File: config.mk
export PLATFORM = ihp-sg13g2
export DESIGN_NAME = aurora_link_reset_sequencer
export DESIGN_NICKNAME = d
export VERILOG_FILES = /design/src/rtl/aurora_link_reset_sequencer.sv
export SDC_FILE = /design/constraint.sdc
export NUM_CORES = 1
export LEC_CHECK = 0
export BUFFER_PORTS_ARGS = -buffer_cell sg13g2_buf_1
export CAP_MARGIN = 10
export CORE_MARGIN = 25
export CORE_UTILIZATION = 35
export CTS_CLUSTER_DIAMETER = 120
export CTS_CLUSTER_SIZE = 6
export DETAILED_ROUTE_END_ITERATION = 10
export HOLD_SLACK_MARGIN = 0.08
export SYNTH_ARGS = -nofsm -noshare
export SYNTH_HDL_FRONTEND = slang
export SYNTH_SLANG_ARGS = --single-unit
File: constraint.sdc
create_clock -name INIT_CLK_IN -period 1.3 [get_ports INIT_CLK_IN]
set_input_delay 0.26 -clock INIT_CLK_IN [delete_from_list [all_inputs] [get_ports INIT_CLK_IN]]
set_output_delay 0.26 -clock INIT_CLK_IN [all_outputs]
set_load 0.01 [all_outputs]
File: src/rtl/aurora_link_reset_sequencer.sv
// Purpose: sequences the Aurora 8b10b core RESET / GT_RESET_IN pins and supervises CHANNEL_UP.
// Latency: outputs registered; CHANNEL_UP reaches the FSM 3 cycles after it is sampled.
// Backpressure: none; MANUAL_RESET_REQ is a single-cycle pulse, ignored while a sequence is in flight.
module aurora_link_reset_sequencer #(
    parameter int PRE_CYCLES  = 128,
    parameter int HOLD_CYCLES = 256,
    parameter int POST_CYCLES = 128,
    parameter int UP_TIMEOUT  = 2000000,
    parameter int DROP_FILTER = 16,
    parameter int MAX_RETRY   = 8,
    parameter int CNT_W       = 24
) (
    input  logic        INIT_CLK_IN,
    input  logic        RESET,
    input  logic        CHANNEL_UP,
    input  logic        MANUAL_RESET_REQ,
    output logic        SYS_RESET_OUT,
    output logic        GT_RESET_OUT,
    output logic        LINK_READY,
    output logic        LINK_FAIL,
    output logic [7:0]  RETRY_COUNT,
    output logic [15:0] DROP_COUNT,
    output logic [2:0]  STATE
);

    typedef enum logic [2:0] {
        ST_ASSERT_SYS = 3'd0,
        ST_HOLD       = 3'd1,
        ST_REL_GT     = 3'd2,
        ST_WAIT_UP    = 3'd3,
        ST_LINK_UP    = 3'd4,
        ST_FAIL       = 3'd5
    } state_t;

    // Terminal counts for each timed phase (counter runs 0 .. N-1)
    localparam logic [CNT_W-1:0] PRE_LAST  = CNT_W'(PRE_CYCLES - 1);
    localparam logic [CNT_W-1:0] HOLD_LAST = CNT_W'(HOLD_CYCLES - 1);
    localparam logic [CNT_W-1:0] POST_LAST = CNT_W'(POST_CYCLES - 1);
    localparam logic [CNT_W-1:0] TO_LAST   = CNT_W'(UP_TIMEOUT - 1);
    localparam logic [CNT_W-1:0] DROP_LAST = CNT_W'(DROP_FILTER - 1);

    // CHANNEL_UP synchronizer; deliberately left out of reset
    (* ASYNC_REG = "TRUE" *) logic chup_m1;
    (* ASYNC_REG = "TRUE" *) logic chup_m2;
    (* ASYNC_REG = "TRUE" *) logic chup_s;

    state_t             state;
    state_t             state_nxt;
    logic [CNT_W-1:0]   cnt;
    logic [CNT_W-1:0]   cnt_nxt;
    logic [CNT_W-1:0]   filt;
    logic [CNT_W-1:0]   filt_nxt;
    logic               sys_nxt;
    logic               gt_nxt;
    logic               ready_nxt;
    logic               fail_nxt;
    logic [7:0]         retry_nxt;
    logic [15:0]        drop_nxt;
    logic [7:0]         retry_inc;
    logic [15:0]        drop_inc;
    logic               manual_ok;

    // Bring CHANNEL_UP into the INIT_CLK_IN domain through three flops
    always_ff @(posedge INIT_CLK_IN) begin
        chup_m1 <= CHANNEL_UP;
        chup_m2 <= chup_m1;
        chup_s  <= chup_m2;
    end

    // Saturating increments for the slow-control counters
    assign retry_inc = (RETRY_COUNT == 8'hFF)    ? RETRY_COUNT : RETRY_COUNT + 8'd1;
    assign drop_inc  = (DROP_COUNT  == 16'hFFFF) ? DROP_COUNT  : DROP_COUNT + 16'd1;

    // A manual restart is only honoured once the reset sequence has finished
    assign manual_ok = MANUAL_RESET_REQ &&
                       ((state == ST_WAIT_UP) || (state == ST_LINK_UP) || (state == ST_FAIL));

    // Next-state and next-output logic; manual restart overrides every other event
    always_comb begin
        state_nxt = state;
        cnt_nxt   = cnt + 1'b1;
        filt_nxt  = '0;
        sys_nxt   = SYS_RESET_OUT;
        gt_nxt    = GT_RESET_OUT;
        ready_nxt = LINK_READY;
        fail_nxt  = LINK_FAIL;
        retry_nxt = RETRY_COUNT;
        drop_nxt  = DROP_COUNT;

        case (state)
            ST_ASSERT_SYS: begin
                sys_nxt   = 1'b1;
                gt_nxt    = 1'b0;
                ready_nxt = 1'b0;
                fail_nxt  = 1'b0;
                if (cnt == PRE_LAST) begin
                    cnt_nxt   = '0;
                    state_nxt = ST_HOLD;
                    gt_nxt    = 1'b1;
                end
            end
            ST_HOLD: begin
                sys_nxt = 1'b1;
                gt_nxt  = 1'b1;
                if (cnt == HOLD_LAST) begin
                    cnt_nxt   = '0;
                    state_nxt = ST_REL_GT;
                    gt_nxt    = 1'b0;
                end
            end
            ST_REL_GT: begin
                sys_nxt = 1'b1;
                gt_nxt  = 1'b0;
                if (cnt == POST_LAST) begin
                    cnt_nxt   = '0;
                    state_nxt = ST_WAIT_UP;
                    sys_nxt   = 1'b0;
                end
            end
            ST_WAIT_UP: begin
                sys_nxt = 1'b0;
                gt_nxt  = 1'b0;
                if (chup_s) begin
                    // Link-up wins over a timeout landing on the same cycle
                    cnt_nxt   = '0;
                    state_nxt = ST_LINK_UP;
                    ready_nxt = 1'b1;
                    retry_nxt = '0;
                end else if (cnt == TO_LAST) begin
                    cnt_nxt   = '0;
                    retry_nxt = retry_inc;
                    sys_nxt   = 1'b1;
                    if ((MAX_RETRY != 0) && (int'(retry_inc) >= MAX_RETRY)) begin
                        state_nxt = ST_FAIL;
                        fail_nxt  = 1'b1;
                    end else begin
                        state_nxt = ST_ASSERT_SYS;
                    end
                end
            end
            ST_LINK_UP: begin
                cnt_nxt = '0;
                sys_nxt = 1'b0;
                gt_nxt  = 1'b0;
                if (chup_s) begin
                    filt_nxt = '0;
                end else if (filt == DROP_LAST) begin
                    // Channel has been down long enough to count as a real loss
                    drop_nxt  = drop_inc;
                    ready_nxt = 1'b0;
                    sys_nxt   = 1'b1;
                    state_nxt = ST_ASSERT_SYS;
                end else begin
                    filt_nxt = filt + 1'b1;
                end
            end
            ST_FAIL: begin
                cnt_nxt  = '0;
                sys_nxt  = 1'b1;
                gt_nxt   = 1'b0;
                fail_nxt = 1'b1;
            end
            default: begin
                // Illegal encodings fall back to the start of the sequence
                cnt_nxt   = '0;
                state_nxt = ST_ASSERT_SYS;
                sys_nxt   = 1'b1;
                gt_nxt    = 1'b0;
                ready_nxt = 1'b0;
                fail_nxt  = 1'b0;
            end
        endcase

        if (manual_ok) begin
            state_nxt = ST_ASSERT_SYS;
            cnt_nxt   = '0;
            filt_nxt  = '0;
            sys_nxt   = 1'b1;
            gt_nxt    = 1'b0;
            ready_nxt = 1'b0;
            fail_nxt  = 1'b0;
            retry_nxt = '0;
        end
    end

    // State, counters and registered outputs; RESET parks GT low with SYS high
    always_ff @(posedge INIT_CLK_IN) begin
        if (RESET) begin
            state         <= ST_ASSERT_SYS;
            cnt           <= '0;
            filt          <= '0;
            SYS_RESET_OUT <= 1'b1;
            GT_RESET_OUT  <= 1'b0;
            LINK_READY    <= 1'b0;
            LINK_FAIL     <= 1'b0;
            RETRY_COUNT   <= '0;
            DROP_COUNT    <= '0;
        end else begin
            state         <= state_nxt;
            cnt           <= cnt_nxt;
            filt          <= filt_nxt;
            SYS_RESET_OUT <= sys_nxt;
            GT_RESET_OUT  <= gt_nxt;
            LINK_READY    <= ready_nxt;
            LINK_FAIL     <= fail_nxt;
            RETRY_COUNT   <= retry_nxt;
            DROP_COUNT    <= drop_nxt;
        end
    end

    assign STATE = state;

endmodule

==> summary.md, run 1 <==
| Metric | Value |
|---|---|
| Fill cell count | `~1,500` |
| Post-route setup slack | `-0.00360 ns` |
| Status | `finished, violations left` |
| Clk buf depth | `2` |
| Final net count | `750` |
| Ys Warns | `1` |
| GPL Wtd Cong | `0.470` |
| Row count | `between 40 and 50` |
| Clk_skew | `0.00977 ns` |
| Pre-antenna DRT Iters | `4` |
| Max Cap Viol | `0` |
| Core ar. | `about 0.024 mm2` |
| Area of the multi-input gates | `0.00431 mm2` |
| Commonest non-fill, non-tap cell in the layout | `buf_1` |
| Pwr Density | `561 mW/mm2` |
| Final Setup Violations | `1` |
| Post-synthesis cell area | `a little under 0.009 mm2` |
| CP max FO | `2` |
| Sequential cell area | `0.00402 mm2` |
| Clock period minus worst slack | `roughly 1.3 ns` |
| Worst reg-to-reg path cell count | `8` |
| Top_reg_cell synth | `dfrbpq_1` |
| Die Height | `about 210 um` |
| CP startpoint kind | `register` |
| Total grt overflow | `0` |
| Post-route ant nets | `0` |
| Vias in the first global route | `just over 4,000` |
| Hold Crit Class | `register to register` |
| Full die area | `0.0432 mm2` |
| Global-route wire length before repair | `around 25,000 um` |
| DRT Wirelength | `between 15,000 and 20,000 um` |
| Critical path class | `register to register` |
| Area grow syn2layout | `27.5%` |
| Vias per inst | `5.52` |
| TritonCTS clock tree | `done` |
| Via count | `4,185` |
| Most frequent cells in the layout | `buf_1, tiehi, dfrbpq_1, nor2_1, inv_1` |
| Root buffer cell | `buf_8` |
| Fin util | `45.6%` |
| Critical Path RT | `~1.5 ns` |
| Hold Fails Final Rpt | `0` |
| Crit path capture type | `register` |
| Reg2reg setup slack | `-0.004 ns` |
| Global Route Usage Sum | `slightly below 5%` |
| R2r startpoint | `cnt[9]` |
| Share of layout cells above drive strength 1 | `14.1%` |
| Worst setup path endpoint | `STATE[0]` |
| Max-fanout violation count | `1` |
| # Taps | `0` |
| Die width | `208 um` |
| CP Data Arrival Time | `approximately 1.5 ns` |
| Failing checks | `fanout limit, setup timing` |
| Register bit count reported by yosys | `82` |
| Pwr Total | `approximately 0.0062 W` |
| # diodes | `0` |
| Clk slew on worst S/H paths | `0.03 ns` |
| Clock Sinks | `between 80 and 90` |
| Unique cell type count in the Yosys netlist | `38` |
| Worst-Skew Late Latency | `about 0.30 ns` |
| WL/cell | `around 21 um` |
| Worst ir drop on vdd | `just over 10,000 uV` |
| Unrepaired setup endpoints after global routing | `yes` |
| FMAX | `0.767 GHz` |
| Crit. Startpoint | `cnt[9]` |
| Slew HR | `between 80% and 90%` |
| End of the worst register-to-register path | `STATE[0]` |
| Hpwl dp | `~12,000 um` |
| Synthesized instance count | `between 500 and 600` |
| Number of port buffers | `34` |
| Leakage Power | `a little under 900 nW` |
| Avg Inst Size Synth | `roughly 16 um2` |
| Cts bufs inserted | `17` |
| Residual DRC count | `0` |
| Depth of the CTS H-tree | `4` |
| Part of the cycle the worst path needs | `100%` |
| DR iter-0 viols | `~230` |
| Initial Utilization | `~36%` |
| Pin count of the biggest net entering global routing | `17` |
| Sequential share of the synthesized area | `~46%` |
| Initial antenna violation count | `0` |
| I/O pins | `35` |
| Slew @ Worst Pin | `roughly 0.26 ns` |
| Fin. max-slew vios | `0` |
==> cells in the mapped netlist, types with 2 or more instances <==
library cell,instances,share of area [%]
buf_1,15,1.2
xor2_1,17,2.8
inv_1,23,1.4
nor3_2,9,1.7
and3_1,6,0.87
a221oi_1,4,0.66
and2_1,11,1.1
nand3_1,32,3.3
a22oi_1,2,0.25
nor2b_2,3,0.44
dfrbpq_1,82,46
a21oi_1,20,2.1
nor2b_1,16,1.7
nor2_1,62,5.2
or3_1,5,0.73
xnor2_1,23,3.8
nor4_2,5,1.2
nand2b_1,6,0.62
buf_4,9,1.5
nor4_1,22,2.7
o21ai_1,29,3.0
nand2_1,27,2.2
and4_1,13,2.2
or2_1,7,0.73
nor2_2,9,1.1
or4_1,6,1.0
buf_2,11,1.1
nand4_1,21,2.6
mux2_1,12,2.5
nand3b_1,2,0.29
buf_8,7,1.9
nor3_1,10,1.0
==> metrics by stage <==
step | TNS, ns | hold WS (ns) | area (um2) | cells | setup slack, ns
2_1_floorplan | 0 | 0.184 | 9320 | 613 | 0.0128
3_3_place_gp | -0.0313 | 0.188 | 9840 | 705 | -0.0102
3_5_place_dp | -0.290 | 0.188 | 9840 | 705 | -0.0668
4_1_cts | -0.0311 | 0.196 | 10800 | 737 | -0.0304
5_1_grt | -0.843 | 0.200 | 11100 | 758 | -0.0855
6_report | -0.00360 | 0.194 | 11100 | 758 | -0.00360
==> routing by layer <==
layer   track usage [%]  up-vias  share of wire, %  routed length (um)
Metal1                -     2271                 -                   -
Metal2             13.0     1824                59                9210
Metal3             7.13       90                39                6140
Metal4            0.134        0               2.2                 348
Metal5                0        -                 0                   0
==> repair_timing <==
action                                 4_1_cts  5_1_grt
endpoints found under the hold margin        1        0
setup endpoints to repair                   15       59
setup buffers                                0       21
pin swaps                                    1       28
hold buffers                                 1        0
resized for setup                            8       41
==> worst min-delay path by stage <==
stage | to | cells past startpoint | start
after floorplan | chup_m2 | 0 | chup_m1
after global placement | chup_s | 0 | chup_m2
after detailed placement | chup_s | 0 | chup_m2
after CTS | chup_m2 | 0 | chup_m1
after global routing | chup_m2 | 0 | chup_m1
final | chup_s | 0 | chup_m2
==> area by class of cell <==
class,count,share of cell area (%)
Multi-Input combinational cell,384,38.7
Sequential cell,82,36.1
Timing Repair Buffer,156,11.3
Clock buffer,17,6.73
Tie cell,82,5.34
Inverter,23,1.12
Clock inverter,14,0.684
==> critical path, cell delays in order, from the launching register on <==
cell	delay [ns]
dfrbpq_2	0.19
nor4_2	0.19
buf_1	0.12
buf_2	0.08
and2_1	0.08
nand4_1	0.10
buf_2	0.12
a221oi_1	0.17
a221oi_1	0.11
==> cell families (layout without fill, tap and decap cells) <==
family                 after synthesis  after routing  synth area share, %
multiplexers                        12             12                 2.49
other                                1             82               0.0831
flip-flops                          82             82                 46.0
AO/OA/AOI/OAI                       57             57                 6.32
buffers and inverters               65            210                 7.21
XOR/XNOR                            40             40                 6.65
AND/OR/NAND/NOR                    275            275                 31.2
==> registers in the layout, indices dropped and copies added (netlist names) <==
register and count:
STATE 3, filt 24, SYS_RESET_OUT 1, chup_s 1, chup_m2 1, RETRY_COUNT 8, GT_RESET_OUT 1, chup_m1 1
LINK_FAIL 1, LINK_READY 1, DROP_COUNT 16, cnt 24
==> where the power goes <==
part	internal (W)	switching, W	total, W
logic	0.0000253	0.0000701	0.0000955
registers	0.00342	0.00000501	0.00343
clock network	0.00187	0.000854	0.00273
total	0.00532	0.000929	0.00625
Note: power is estimated with default switching activity, not from simulation.
==> inputs of run 2 (changes only) <==
==> constraint.sdc (replaced) <==
create_clock -name INIT_CLK_IN -period 1.6 [get_ports INIT_CLK_IN]
set_input_delay 0.32 -clock INIT_CLK_IN [delete_from_list [all_inputs] [get_ports INIT_CLK_IN]]
set_output_delay 0.32 -clock INIT_CLK_IN [all_outputs]
set_load 0.01 [all_outputs]
==> summary.md, run 2 (synthesized netlist as in run 1, its figures left out) <==
| Metric | Value |
|---|---|
| Leakage Power | `938 nW (+7.3%)` |
| Die width | `208 um (unchanged)` |
| Hpwl dp | `10,900 um (-7.9%)` |
| Hold Crit Class | `input port to register` |
| Row count | `41 (unchanged)` |
| Initial Utilization | `35.8% (unchanged)` |
| Total negative slack | `0 ns (+0.00360 ns)` |
| Full die area | `0.0432 mm2 (unchanged)` |
| Root buffer cell | `buf_8` |
| Vias per inst | `5.75 (+4.2%)` |
| Critical path class | `register to register` |
| Status | `finished, violations left` |
| Most frequent cells in the layout | `dfrbpq_1, tiehi, nor2_1, buf_1, inv_1` |
| # Taps | `0 (unchanged)` |
| FMAX | `0.686 GHz (-11%)` |
| WL/cell | `20.9 um (+1.0%)` |
| CP Data Arrival Time | `1.64 ns (+0.18 ns)` |
| Max-fanout violation count | `1 (unchanged)` |
| DR iter-0 viols | `207 (-8.4%)` |
| Slew @ Worst Pin | `0.317 ns (+0.0587 ns)` |
| Pin count of the biggest net entering global routing | `17 (unchanged)` |
| Initial antenna violation count | `0 (unchanged)` |
| Critical-path top delay cell | `and4_1` |
| Clk_skew | `0.0118 ns (+0.00206 ns)` |
| Worst-Skew Late Latency | `0.30 ns (about the same)` |
| Clk buf depth | `2 (unchanged)` |
| Slew HR | `87.3% (-2.3 points)` |
| Core ar. | `0.0244 mm2 (unchanged)` |
| Pwr Density | `498 mW/mm2 (-11%)` |
| Final Setup Violations | `0 (-1)` |
| Dpl cells | `637 (-9.6%)` |
| Share of layout cells above drive strength 1 | `8.07% (-6.0 points)` |
| Area of the multi-input gates | `0.00409 mm2 (-5.1%)` |
| Worst path bufs/invs | `2 (-1)` |
| Max Cap Viol | `0 (unchanged)` |
| Metal2 WL | `7910 um (-14%)` |
| Unrepaired setup endpoints after global routing | `no` |
| Crit. Startpoint | `filt[1]` |
| Via count | `3,849 (-8.0%)` |
| Crit path capture type | `register` |
| Worst ir drop on vdd | `14,100 uV (+38%)` |
| Global Route Usage Sum | `4.58% (-0.32 points)` |
| Final non-filler cell total | `669 (-12%)` |
| Largest registers | `cnt x24, filt x24, DROP_COUNT x16` |
| Failing checks | `fanout limit` |
| Clock period minus worst slack | `1.46 ns (+0.155 ns)` |
| Global-route wire length before repair | `23,100 um (-6.4%)` |
| CP startpoint kind | `register` |
| WHS | `0.106 ns (-0.0881 ns)` |
| TritonCTS clock tree | `done` |
| Largest delay share family, worst path | `simple AND/OR/NAND/NOR gates` |
| R2r startpoint | `filt[1]` |
| Part of the cycle the worst path needs | `91.2% (-9.1 points)` |
| Area grow syn2layout | `16.3%` |
| HP Start | `CHANNEL_UP` |
| Die Height | `208 um (unchanged)` |
| Clock Sinks | `82 (unchanged)` |
| DRT Wirelength | `14,000 um (-11%)` |
| GPL Wtd Cong | `0.465 (-1.2%)` |
| Depth of the CTS H-tree | `4 (unchanged)` |
| # diodes | `0 (unchanged)` |
| I/O pins | `35 (unchanged)` |
| WL Metal4 | `205 um (-41%)` |
| Fill cell count | `1,491 (-0.40%)` |
| Fin. max-slew vios | `0 (unchanged)` |
| Vias in the first global route | `3,910 (-5.5%)` |
| Fin util | `41.6% (-4.0 points)` |
| Critical path, cell by cell | `and4_1, and3_2, nand3_1, buf_2, buf_1, nor4_2, mux2_1` |
| Worst stage delay on the critical path | `0.25 ns (+0.06 ns)` |
| Clk slew on worst S/H paths | `0.03 ns (about the same)` |
| Post-route ant nets | `0 (unchanged)` |
| Cts bufs inserted | `17 (unchanged)` |
| Metal3 wire len | `5880 um (-4.3%)` |
| CP max FO | `8 (+6)` |
| Final net count | `661 (-12%)` |
| Number of port buffers | `34 (unchanged)` |
| Total grt overflow | `0 (unchanged)` |
| Critical Path RT | `1.78 ns (+0.32 ns)` |
| Sequential cell area | `0.00402 mm2 (-0.14%)` |
| Hold Fails Final Rpt | `0 (unchanged)` |
| Pre-antenna DRT Iters | `4 (unchanged)` |
| Residual DRC count | `0 (unchanged)` |
-- run 2: per-stage QoR --
| step | worst slack [ns] | total power, W | instance area [um2] |
|---|---|---|---|
| floorplan | 0.313 | 0.00286 | 9320 |
| global placement | 0.130 | 0.00287 | 9300 |
| detailed placement | 0.106 | 0.00287 | 9300 |
| CTS | 0.101 | 0.00510 | 10100 |
| global route | 0.0319 | 0.00520 | 10200 |
| finish | 0.141 | 0.00505 | 10200 |
-- run 2: layout make-up --
| cell class | instances | area share [%] |
|---|---|---|
| clock inverter | 14 | 0.750 |
| tie | 82 | 5.86 |
| timing repair buffer | 67 | 4.95 |
| inverter | 23 | 1.23 |
| clock buffer | 17 | 7.38 |
| sequential | 82 | 39.6 |
| multi-input combinational | 384 | 40.3 |
-- run 2: path summary, 6_finish.rpt --
kind / end / cells after the start / slack (ns)
hold / removal: chup_m1 / 1 / 0.11
setup reg to reg: DROP_COUNT[4] / 7 / 0.14
setup / recovery: DROP_COUNT[4] / 7 / 0.14
hold reg to reg: chup_m2 / 0 / 0.19
-- run 2: per-layer routing --
layer   GRT usage, %  vias up  part of all wire [%]
Metal2          11.8     1699                    56
Metal3          7.06       59                    42
Metal5             0        -                 0.043
Metal1             -     2088                     -
Metal4             0        3                   1.5
-- run 2: repair_timing --
action | CTS | global route
endpoints found under the setup margin | 0 | 4
gates resized for setup | 0 | 1
setup buffers | 0 | 1
hold buffers | 0 | 0
-- run 2: where the power goes --
group          internal (W)  switching (W)
logic             0.0000138      0.0000502
clock network       0.00152       0.000682
registers           0.00278     0.00000634
-- run 2: worst register-to-register path, stage by stage (launching register included) --
cell,delay [ns]
dfrbpq_1,0.22
and4_1,0.25
and3_2,0.20
nand3_1,0.11
buf_2,0.15
buf_1,0.11
nor4_2,0.13
mux2_1,0.19
